==> src/rtl/mem_arb_pkg.sv <==
// Shared definitions for the IF/MEM memory port arbiter: FSM state
// encoding, transaction owner IDs and the owner selection rule.
package mem_arb_pkg;

  typedef enum logic [1:0] {
    IDLE  = 2'd0,
    ISSUE = 2'd1,
    WAIT  = 2'd2
  } arb_state_e;

  typedef enum logic {
    OWN_I = 1'b0,
    OWN_D = 1'b1
  } arb_owner_e;

  // Data wins by default; a starved fetch takes the port when both ask.
  function automatic arb_owner_e pick_owner(input logic want_i,
                                            input logic want_d,
                                            input logic starved);
    if (want_d && !(want_i && starved)) return OWN_D;
    return OWN_I;
  endfunction

endpackage

==> src/rtl/mem_arb_starve_cnt.sv <==
// Saturating count of consecutive fetch losses; at_max flags that the
// next contended grant must go to fetch.
module mem_arb_starve_cnt #(
  parameter int MAX = 4
) (
  input  logic clk,
  input  logic rstn,   // synchronous, active-high
  input  logic inc,
  input  logic clr,
  output logic at_max
);

  localparam int CW = $clog2(MAX + 1);
  localparam logic [CW-1:0] MAX_C = CW'(MAX);

  logic [CW-1:0] cnt;

  // Count contended fetch losses, saturating; a fetch grant clears it.
  always_ff @(posedge clk) begin
    // NOTE: sequential state uses non-blocking assignments so every register samples pre-edge values.
    if (rstn) begin
      cnt <= '0;
    end else if (clr) begin
      cnt <= '0;
    end else if (inc && (cnt != MAX_C)) begin
      cnt <= cnt + 1'b1;
    end
  end

  assign at_max = (cnt == MAX_C);

endmodule

==> src/rtl/mem_port_arbiter.sv <==
// Shares one single-port memory between the fetch stage (read-only) and
// the memory stage (read/write). One transaction in flight at a time;
// data wins unless fetch has lost STARVE_MAX contended grants in a row.
module mem_port_arbiter
  import mem_arb_pkg::*;
#(
  parameter int AW         = 32,
  parameter int DW         = 32,
  parameter int STARVE_MAX = 4
) (
  input  logic            clk,
  input  logic            rstn,       // synchronous, active-high
  input  logic            i_req,
  input  logic [AW-1:0]   i_addr,
  output logic [DW-1:0]   i_rdata,
  output logic            i_rvalid,
  output logic            i_stall,
  input  logic            d_req,
  input  logic            d_we,
  input  logic [DW/8-1:0] d_be,
  input  logic [AW-1:0]   d_addr,
  input  logic [DW-1:0]   d_wdata,
  output logic [DW-1:0]   d_rdata,
  output logic            d_rvalid,
  output logic            d_stall,
  output logic            mem_req,
  output logic            mem_we,
  output logic [DW/8-1:0] mem_be,
  output logic [AW-1:0]   mem_addr,
  output logic [DW-1:0]   mem_wdata,
  input  logic [DW-1:0]   mem_rdata,
  input  logic            mem_rvalid
);

  arb_state_e state_q, state_d;
  arb_owner_e owner_q, pick;
  logic       grant, done, deliver;
  logic       at_max, cnt_inc, cnt_clr;

  // Next-state, grant and completion decode.
  always_comb begin
    // NOTE: every signal written here gets a default first, so no path can infer a latch.
    state_d = state_q;
    grant   = 1'b0;
    done    = 1'b0;
    pick    = pick_owner(i_req, d_req, at_max);
    case (state_q)
      IDLE: begin
        if (i_req || d_req) begin
          grant   = 1'b1;
          state_d = ISSUE;
        end
      end
      ISSUE: state_d = WAIT;
      WAIT: begin
        // Responses outside WAIT (stale ones after reset included) never reach here.
        if (mem_rvalid) begin
          done    = 1'b1;
          state_d = IDLE;
        end
      end
      default: state_d = IDLE;
    endcase
  end

  // FSM state plus the request captured at grant time, held until the next grant.
  always_ff @(posedge clk) begin
    if (rstn) begin
      state_q   <= IDLE;
      owner_q   <= OWN_I;
      mem_we    <= 1'b0;
      mem_be    <= '0;
      mem_addr  <= '0;
      mem_wdata <= '0;
    end else begin
      state_q <= state_d;
      if (grant) begin
        owner_q <= pick;
        if (pick == OWN_D) begin
          mem_we    <= d_we;
          mem_be    <= d_be;
          mem_addr  <= d_addr;
          mem_wdata <= d_wdata;
        end else begin
          mem_we    <= 1'b0;
          mem_be    <= '1;
          mem_addr  <= i_addr;
          mem_wdata <= '0;
        end
      end
    end
  end

  // Contended data wins feed the starvation count; any fetch grant resets it.
  assign cnt_inc = grant & i_req & d_req & (pick == OWN_D);
  assign cnt_clr = grant & (pick == OWN_I);

  mem_arb_starve_cnt #(
    .MAX (STARVE_MAX)
  ) u_starve (
    .clk    (clk),
    .rstn   (rstn),
    .inc    (cnt_inc),
    .clr    (cnt_clr),
    .at_max (at_max)
  );

  // Reset suppresses any completion or issue seen in the reset cycle itself.
  assign deliver  = done & ~rstn;
  assign mem_req  = (state_q == ISSUE) & ~rstn;

  assign i_rvalid = deliver & (owner_q == OWN_I);
  assign d_rvalid = deliver & (owner_q == OWN_D);
  assign i_rdata  = i_rvalid ? mem_rdata : '0;
  assign d_rdata  = d_rvalid ? mem_rdata : '0;
  assign i_stall  = i_req & ~i_rvalid;
  assign d_stall  = d_req & ~d_rvalid;

endmodule

==> config.mk <==
export PLATFORM = ihp-sg13g2
export DESIGN_NAME = mem_port_arbiter
export DESIGN_NICKNAME = d
export VERILOG_FILES = /design/src/rtl/mem_arb_pkg.sv /design/src/rtl/mem_arb_starve_cnt.sv /design/src/rtl/mem_port_arbiter.sv
export SDC_FILE = /design/constraint.sdc
export NUM_CORES = 1
export LEC_CHECK = 0
export ABC_AREA = 1
export BUFFER_PORTS_ARGS = -buffer_cell sg13g2_buf_2
export CAP_MARGIN = 20
export CORE_MARGIN = 20
export CORE_UTILIZATION = 46
export DETAILED_ROUTE_END_ITERATION = 10
export MAX_ROUTING_LAYER = Metal4
export PLACE_DENSITY = 0.87
export RECOVER_POWER = 50
export SLEW_MARGIN = 15
export SYNTH_ARGS = -nofsm -noshare
export SYNTH_HDL_FRONTEND = slang
export SYNTH_HIERARCHICAL = 1
export SYNTH_SLANG_ARGS = --single-unit
==> constraint.sdc <==
create_clock -name clk -period 1.6 [get_ports clk]
set_clock_uncertainty 0.15 [all_clocks]
set_input_delay 0.08 -clock clk [delete_from_list [all_inputs] [get_ports clk]]
set_output_delay 0.08 -clock clk [all_outputs]
set_load 0.01 [all_outputs]
==> Word-level counts from Yosys, hierarchy flattened <==
Cells that the tools add are included.
W data, S select, Z words.
{ "word_totals": {"out_inout_bits": 138, "romBits": 0, "regBits": 75, "elab_cells": 53, "input_bits": 138, "mem_count": 0, "latchBits": 0, "mem_bits_rw": 0} }
{ "op_classes": {"shift": 0, "n_eq_ne": 6, "n_lt_le_gt_ge": 0, "div_mod_pow": 0, "mux": 16, "n_reduce_logical": 8, "mul": 0, "add_sub_neg": 1, "bitwise": 15} }
{ "ops": {"columns": ["operator", "n"], "rows": [
  ["$mux W32", 4],
  ["$and A1 B1 Y1", 10],
  ["$mux W1", 8],
  ["$pmux W2 S3", 1],
  ["$not A1 Y1", 5],
  ["$mux W2", 2],
  ["$mux W4", 1],
  ["$ne A2 B2 Y1 const B", 2],
  ["$add A3 B1 Y3 const B", 1],
  ["$eq A3 B3 Y1 const B", 1],
  ["$logic_and A1 B1 Y1", 3],
  ["$ne A3 B3 Y1 const B", 1],
  ["$eq A2 B1 Y1 const B", 1],
  ["$eq A2 B2 Y1 const B", 1],
  ["$logic_not A2 Y1", 1],
  ["$reduce_and A2 Y1", 1],
  ["$reduce_or A2 Y1", 1],
  ["$logic_not A1 Y1", 1],
  ["$logic_or A1 B1 Y1", 1]
]} }

==> Logic depth before layout (Yosys ltp) <==
Gate-level depths: netlist of the first run.
{ "depth": {"depth_word": 9, "mapped_depth": 13, "ltp_nobuf": 11} }

==> Modules after synthesis <==
Netlist of the first run, hierarchy kept.
{ "modules_own_cells": {"columns": ["module", "instances", "area_each_um2", "seq_area_each_um2", "cells_each"], "rows": [
  ["mem_port_arbiter", 1, 7437.2, 3527.2, 543],
  ["mem_arb_starve_cnt", 1, 275.8, 147.0, 19]
]} }

==> Least setup slack after synthesis of the first run <==
Ideal clock, no wire load.
{ "synth_path": {"kind": "flip-flop to flip-flop", "from": "register u_starve.cnt[0]", "to": "register u_starve.cnt[2]", "n_path_buf": 2, "setup_slack_ns": 0.297, "arrival_ns": 1.033, "period_less_slack_ns": 1.303, "t_required_ns": 1.330, "stages_incl_launch_ff": 13, "setup_time_ns": 0.120, "path_cell_list": "dfrbpq_1 > nor3_1 > nand2_2 > nand2_1 > buf_2 > nor2_2 > buf_8 > inv_1 > nor2_1 > nand3_1 > nand2_1 > nand2_1 > nor2b_1"} }
{ "synth_between": {"word_cells_on_any_way": 13, "classes_between": "1 x add/sub; 2 x eq/ne; 2 x mux; 3 x bitwise; 5 x reduce/logical"} }
{ "synth_rtl": {"columns": ["item", "line_no", "text"], "rows": [
  ["from (decl)", "mem_arb_starve_cnt.sv:16", "logic [CW-1:0] cnt;"],
  ["from (signal assigned)", "mem_arb_starve_cnt.sv:26", "cnt <= cnt + 1'b1;"],
  ["$eq A3 B3 Y1", "mem_arb_starve_cnt.sv:30", "assign at_max = (cnt == MAX_C);"],
  ["net at_max", "mem_port_arbiter.sv:38", "logic at_max, cnt_inc, cnt_clr;"],
  ["$logic_and A1 B1 Y1", "mem_arb_pkg.sv:20", "if (want_d && !(want_i && starved)) return OWN_D;"],
  ["$logic_not A1 Y1", "mem_arb_pkg.sv:20", null],
  ["$logic_and A1 B1 Y1", "mem_arb_pkg.sv:20", null],
  ["$mux W1", "mem_arb_pkg.sv:20", null],
  ["$mux W1", "mem_arb_pkg.sv:21", "return OWN_I;"],
  ["$and A1 B1 Y1", "mem_port_arbiter.sv:95", "assign cnt_inc = grant & i_req & d_req & (pick == OWN_D);"],
  ["net cnt_inc", "mem_port_arbiter.sv:38", null],
  ["$logic_and A1 B1 Y1", "mem_arb_starve_cnt.sv:25", "end else if (inc && (cnt != MAX_C)) begin"]
]} }
The timed path passes the listed nets, and every way through them passes these cells.
A chain may end at the register's enable or synchronous reset.

==> Final worst setup path of the first run <==
{ "layout_path": {"from": "input port rstn", "to": "output port i_rdata[30]"} }
{ "layout_between": {"elab_chain_cells": 4} }
{ "layout_rtl": {"columns": ["item", "line_no", "text"], "rows": [
  ["from (decl)", "mem_port_arbiter.sv:12", "input logic rstn,"],
  ["$not A1 Y1", "mem_port_arbiter.sv:109", "assign deliver = done & ~rstn;"],
  ["$and A1 B1 Y1", "mem_port_arbiter.sv:109", null],
  ["$and A1 B1 Y1", "mem_port_arbiter.sv:112", "assign i_rvalid = deliver & (owner_q == OWN_I);"],
  ["$mux W32", "mem_port_arbiter.sv:114", "assign i_rdata = i_rvalid ? mem_rdata : '0;"],
  ["to (decl)", "mem_port_arbiter.sv:15", "output logic [DW-1:0] i_rdata,"]
]} }
No other way between the ends.

==> impl_results.md, run 1 <==
- Setup Slack @ Placement: 0.135 ns
- Die H: 169 um
- Min-Delay Path Class: input port to flip-flop
- Peak supply drop: 0.00579 V
- Failing checks: fanout limit
- Ratio of cells with drive above 1 in the final layout: 0.269
- CP top delay family: buffers and inverters
- Leak: 311 nW
- Cell Count, Final, Fillers Out: 1070
- Fmax: 634 MHz
- Hold Slack: 0.151 ns
- Post-placement cell count: 931
- GPL Wtd Cong: 0.796
- Warning count from the yosys run: 4
- Synthesized instance count: 562
- Final min period: 1.58 ns
- Crit path largest cell delay: 0.37 ns
- Slowest-stage cell, CP: dlygate4sd3_1
- Cell Area, Synth: 0.00771 sq mm
- Root Driver: buf_4
- Antenna fix cells: 0
- Largest family of logic cells by synthesized area: simple AND/OR/NAND/NOR gates
- Crit path launch type: input port
- Row cnt: 33
- Clk pwr share: 0.264
- # IOs: 276
- Max-fanout violation count: 1
- Worst slew margin: 0.907
- Power Total: 4.83 mW
- Area occupied by multi-input gates: 0.00329 sq mm
- Final Net Count: 1205
- Maxcap violations: 0
- FF+latch area: 0.00367 sq mm
- Final period util: 0.986
- Seq pwr share: 0.568
- Final ANT Viol Nets: 0
- Vias/cell: 5.35
- Die ar.: 0.0287 sq mm
- Mux share of post-synthesis cell area: 0
- Worst path required time: 1.37 ns
- P_int: 3.84 mW
- DPL Wire Length: 19200 um
- Core area: 0.0161 sq mm
- Fillers: 668
- FF+latch count, synth: 75
- Clk buf depth: 2
- P_sw: 984 uW
- CP endpoint: i_rdata[30]
- Via count: 5723
- GR Overflow Total: 0
- Initial antenna violation count: 0
- Total clock sinks: 75
- Final WS setup: 0.0225 ns
- Well Taps: 0
- Seq/Total Area, Yosys: 0.476
- First element of the critical path: rstn
- Reg clk slew, reported paths: 0.03 ns
- RSZ-0062 raised after global routing: true
- DR iter-0 viols: 432
- Global-route wire length before repair: 41300 um
- Reg2reg setup slack: 0.11 ns
- Most frequent cells in the layout: buf_2 (209), nand2_1 (182), buf_1 (133), dlygate4sd3_1 (105)
- Worst-path maximum fanout: 7
- Worst-Skew Late Latency: 0.33 ns
- Worst-margin pin slew: 0.232 ns
- Fin. max-slew vios: 0
- DRC viols: 0
- Critical Path, Cell by Cell: dlygate4sd3_1, buf_4, inv_4, nand3_1, nor2_2, inv_4, buf_4, buf_2, nor2_1, buf_2
- Yosys cell types: 22
- Pre-antenna DRT Iters: 4
- Largest net degree at the start of global routing: 17
- Util after Layout: 0.802
- Combinational group share of total power: 0.168
- Routed wire length per instance: 27.4 um
- PortBufs: 275
- Initial Utilization: 0.479
- Final setup viols: 0
- Outcome: complete, but fails checks
- Area Overhead vs Synth: 67.5%
- Hold Fails Final Rpt: 0
- H-tree depth: 4
- Crit path depth: 10
- Power per cell area: 374 mW/mm^2
- Die width: 169 um
- WS Path Type: input port to primary output
- R2r startpoint: u_starve/cnt[0]$_SDFFE_PP0P_
- All-Layer GR Usage: 0.184
- Worst Reg-to-Reg Cells: 9
- Post-Route WL: 29300 um
- Crit path DAT: 1.35 ns
- Syn_area_per_cell: 13.7 sq um
- Vias in the first global route: 5557
- Commonest non-fill, non-tap cell in the layout: buf_2
- CTS tree: built
- Complex-gate fraction of the synthesized area: 0.0964
- Xor and xnor area share after synthesis: 0
- CTS Buf Count: 17
- Crit path capture type: primary output
- RR Endpoint: mem_addr[17]$_SDFFE_PP0P_
- Post-synthesis simple-gate area fraction: 0.324
- Switching part of the total: 0.204
- Buf/Inv on CP: 7
[worst min-delay path by stage]
| stage | cells past startpoint | from | slack (ns) | endpoint |
|---|---|---|---|---|
| 3_3_place_gp | 3 | d_be[1] | 0.1 | mem_be[1]$_SDFFE_PP0P_ |
| 3_5_place_dp | 3 | d_be[1] | 0.1 | mem_be[1]$_SDFFE_PP0P_ |
| 2_1_floorplan | 2 | d_be[0] | 0.03 | mem_be[0]$_SDFFE_PP0P_ |
| 4_1_cts | 4 | d_be[0] | 0.13 | mem_be[0]$_SDFFE_PP0P_ |
| 6_report | 4 | d_wdata[7] | 0.15 | mem_wdata[7]$_SDFFE_PP0P_ |
| 5_1_grt | 4 | d_wdata[7] | 0.13 | mem_wdata[7]$_SDFFE_PP0P_ |
[tightest hold or removal path, delay by kind of cell]
kind | cells | cell delay (ns)
buffers and inverters | 2 | 0.44
AO/OA/AOI/OAI | 1 | 0.04
AND/OR/NAND/NOR | 1 | 0.03
[synthesized netlist by cell type, drive strengths merged]
cell type,number,area share
nor3,2,0.0024
nand2b,2,0.0024
dfrbpq,75,0.48
nand4,1,0.0014
nand2,205,0.20
buf,41,0.066
o21ai,4,0.0047
nand3,34,0.040
inv,47,0.035
tiehi,2,0.0019
nor2b,1,0.0012
a21oi,72,0.092
nor2,76,0.073
[timing repair]
item                       in CTS  in global routing
gates resized for setup         2                 30
pin swaps                       2                  3
hold endpoints to repair       73                  0
setup endpoints to repair      19                 54
setup buffers                   3                  9
hold buffers                  105                  0
[power groups by stage]
stage / registers (mW) / logic (mW) / clock network [mW]
after floorplan: 2.78 / 0.316 / 0
after global placement: 2.76 / 0.611 / 0
after detailed placement: 2.77 / 0.622 / 0
after CTS: 2.74 / 0.783 / 1.27
after global routing: 2.75 / 0.873 / 1.37
final: 2.74 / 0.809 / 1.28
[through the flow]
step / setup TNS (ns) / instance area, sq um
5_1_grt: -0.370 / 12900
2_1_floorplan: 0 / 8240
3_5_place_dp: 0 / 10700
6_report: 0 / 12900
3_3_place_gp: 0 / 10700
4_1_cts: 0 / 12900
[cell type report]
type / instances / area share
Timing Repair Buffer: 454 / 0.365
Sequential cell: 75 / 0.284
Multi-Input combinational cell: 397 / 0.255
Tie cell: 75 / 0.0421
Clock buffer: 17 / 0.0303
Inverter: 47 / 0.0213
Clock inverter: 5 / 0.00211
[layer usage]
| layer | vias to the layer above | wire (um) | GRT usage |
|---|---|---|---|
| Metal3 | 334 | 11500 | 0.174 |
| Metal4 | 0 | 3310 | 0.0385 |
| Metal1 | 2743 | - | - |
| Metal2 | 2646 | 14500 | 0.344 |
| Metal5 | - | 0 | - |
[sequential cells by signal, indices dropped and copies added (netlist names)]
name	flops
mem_addr	32
mem_wdata	32
mem_be	4
u_starve/cnt	3
state_q	2
mem_we	1
owner_q	1
[logic make-up (layout without fill, tap and decap cells)]
logic type      Yosys count  count (layout)
compound gates           76              76
buf+inv                  88             523
flops                    75              75
other cells               2              75
simple gates            321             321
(Power assumes the default switching activity.)
==> run 2, diff against run 1 <==
CORE_UTILIZATION = 45   (was 46)
PLACE_DENSITY = 0.86   (was 0.87)
==> impl_results.md, run 2 (same netlist as run 1, synthesis figures left out) <==
- Final min period: 1.60 ns (+0.0260 ns)
- CTS Buf Count: 17 (unchanged)
- Final Net Count: 1198 (-0.58%)
- WS Path Type: input port to primary output
- Outcome: complete, but fails checks
- Root Driver: buf_4
- Vias in the first global route: 5477 (-1.4%)
- FF+latch area: 0.00367 sq mm (unchanged)
- Row cnt: 33 (unchanged)
- PortBufs: 275 (unchanged)
- Power Total: 4.85 mW (+0.44%)
- Worst slew margin: 0.915 (+0.00724)
- Most frequent cells in the layout: buf_2 (214), nand2_1 (182), buf_1 (117), dlygate4sd3_1 (108)
- Failing checks: fanout limit, setup timing
- RSZ-0062 raised after global routing: true
- Final ANT Viol Nets: 0 (unchanged)
- Fmax: 624 MHz (-1.6%)
- Global-route wire length before repair: 41900 um (+1.6%)
- Power per cell area: 375 mW/mm^2 (+0.30%)
- Commonest non-fill, non-tap cell in the layout: buf_2
- Routed wire length per instance: 27.8 um (+1.3%)
- DPL Wire Length: 19400 um (+1.2%)
- Core area: 0.0163 sq mm (+1.1%)
- Reg clk slew, reported paths: 0.03 ns (about the same)
- Cell Area, Placed: 0.0107 sq mm (-0.25%)
- Setup Slack @ Placement: 0.134 ns (-0.000913 ns)
- Final setup viols: 1 (+1)
- Post-Route WL: 29500 um (+0.62%)
- Min-Delay Path Class: input port to flip-flop
- Leak: 317 nW (+2.1%)
- Vias/cell: 5.25 (-1.8%)
- Die ar.: 0.0292 sq mm (+1.7%)
- Initial antenna violation count: 0 (unchanged)
- Fin. max-slew vios: 0 (unchanged)
- Fillers: 711 (+6.4%)
- Largest net degree at the start of global routing: 17 (unchanged)
- DRC viols: 0 (unchanged)
- Worst-path maximum fanout: 8 (+1)
- Final WS setup: -0.00355 ns (-0.0260 ns)
- Worst-Skew Late Latency: 0.33 ns (about the same)
- GR Overflow Total: 0 (unchanged)
- Total clock sinks: 75 (unchanged)
- Clk buf depth: 2 (unchanged)
- Area Overhead vs Synth: 67.8%
- Die H: 171 um (+0.84%)
- Die width: 171 um (+0.84%)
- Post-route cell area: 0.0129 sq mm (+0.14%)
- GPL Wtd Cong: 0.727 (-8.6%)
- Top Registers: mem_addr x32, mem_wdata x32, mem_be x4
- Max-fanout violation count: 1 (unchanged)
- All-Layer GR Usage: 0.186 (+0.00118)
- Final period util: 1.00 (+0.0163)
- Initial Utilization: 0.474 (-0.00528)
- Via count: 5585 (-2.4%)
- Crit path capture type: primary output
- Maxcap violations: 0 (unchanged)
- Worst-margin pin slew: 0.214 ns (-0.0182 ns)
- Crit path launch type: input port
- Hold Fails Final Rpt: 0 (unchanged)
- Area occupied by multi-input gates: 0.00331 sq mm (+0.50%)
- Well Taps: 0 (unchanged)
- Pre-antenna DRT Iters: 5 (+1)
- CTS tree: built
- Antenna fix cells: 0 (unchanged)
- # IOs: 276 (unchanged)
- Crit path DAT: 1.37 ns (+0.02 ns)
- Worst path required time: 1.37 ns (about the same)
- DR iter-0 viols: 435 (+0.69%)
- Peak supply drop: 0.0116 V (+100%)
- Ratio of cells with drive above 1 in the final layout: 0.280 (+0.0112)
- H-tree depth: 4 (unchanged)
==> run 2: worst max-delay path, cell delays in order <==
cell and delay, ns:
dlygate4sd3_1 0.37, buf_2 0.13, inv_4 0.05, nand3_1 0.16
nand2b_2 0.18, buf_8 0.11, buf_2 0.08, nor2_1 0.09
buf_2 0.12
==> run 2: final timing paths <==
path / from / endpoint / slack, ns / cells past startpoint
setup / recovery: rstn / d_rdata[29] / -0.004 / 9
hold / removal: d_wdata[19] / mem_wdata[19]$_SDFFE_PP0P_ / 0.15 / 4
setup reg to reg: u_starve/cnt[0]$_SDFFE_PP0P_ / mem_wdata[14]$_SDFFE_PP0P_ / 0.07 / 9
hold reg to reg: mem_wdata[3]$_SDFFE_PP0P_ / mem_wdata[3]$_SDFFE_PP0P_ / 0.16 / 2
==> run 2: what timing repair did <==
action,in CTS,in global routing
pin swaps,0,4
endpoints found under the setup margin,12,57
hold endpoints to repair,73,0
hold buffers,108,0
resized for setup,0,44
setup buffers,1,2
cloned,0,0
==> run 2: layer usage <==
| layer | vias up | GRT usage | routed length [um] |
|---|---|---|---|
| Metal5 | - | - | 0 |
| Metal4 | 0 | 0.0460 | 3500 |
| Metal3 | 349 | 0.172 | 11700 |
| Metal2 | 2513 | 0.343 | 14300 |
| Metal1 | 2723 | - | - |
==> run 2: layout make-up <==
cell class / count / share of cell area
Clock buffer: 17 / 0.0303
Clock inverter: 5 / 0.00210
Inverter: 47 / 0.0213
Multi-Input combinational cell: 397 / 0.256
Sequential cell: 75 / 0.284
Tie cell: 75 / 0.0421
Timing Repair Buffer: 447 / 0.364
==> run 2: through the flow <==
step	TNS, ns	utilization	hold slack, ns	cells
6_report	-0.00355	0.795	0.150	1063
5_1_grt	-0.268	0.795	0.115	1063
4_1_cts	0	0.790	0.125	1061
3_5_place_dp	0	0.655	0.101	930
3_3_place_gp	0	0.655	0.0946	930
2_1_floorplan	0	-	0.0285	635
==> run 2: report_power, final <==
part / internal [mW] / total [mW] / switching (mW)
clock: 0.762 / 1.29 / 0.529
combinational: 0.392 / 0.814 / 0.422
sequential: 2.70 / 2.74 / 0.0461
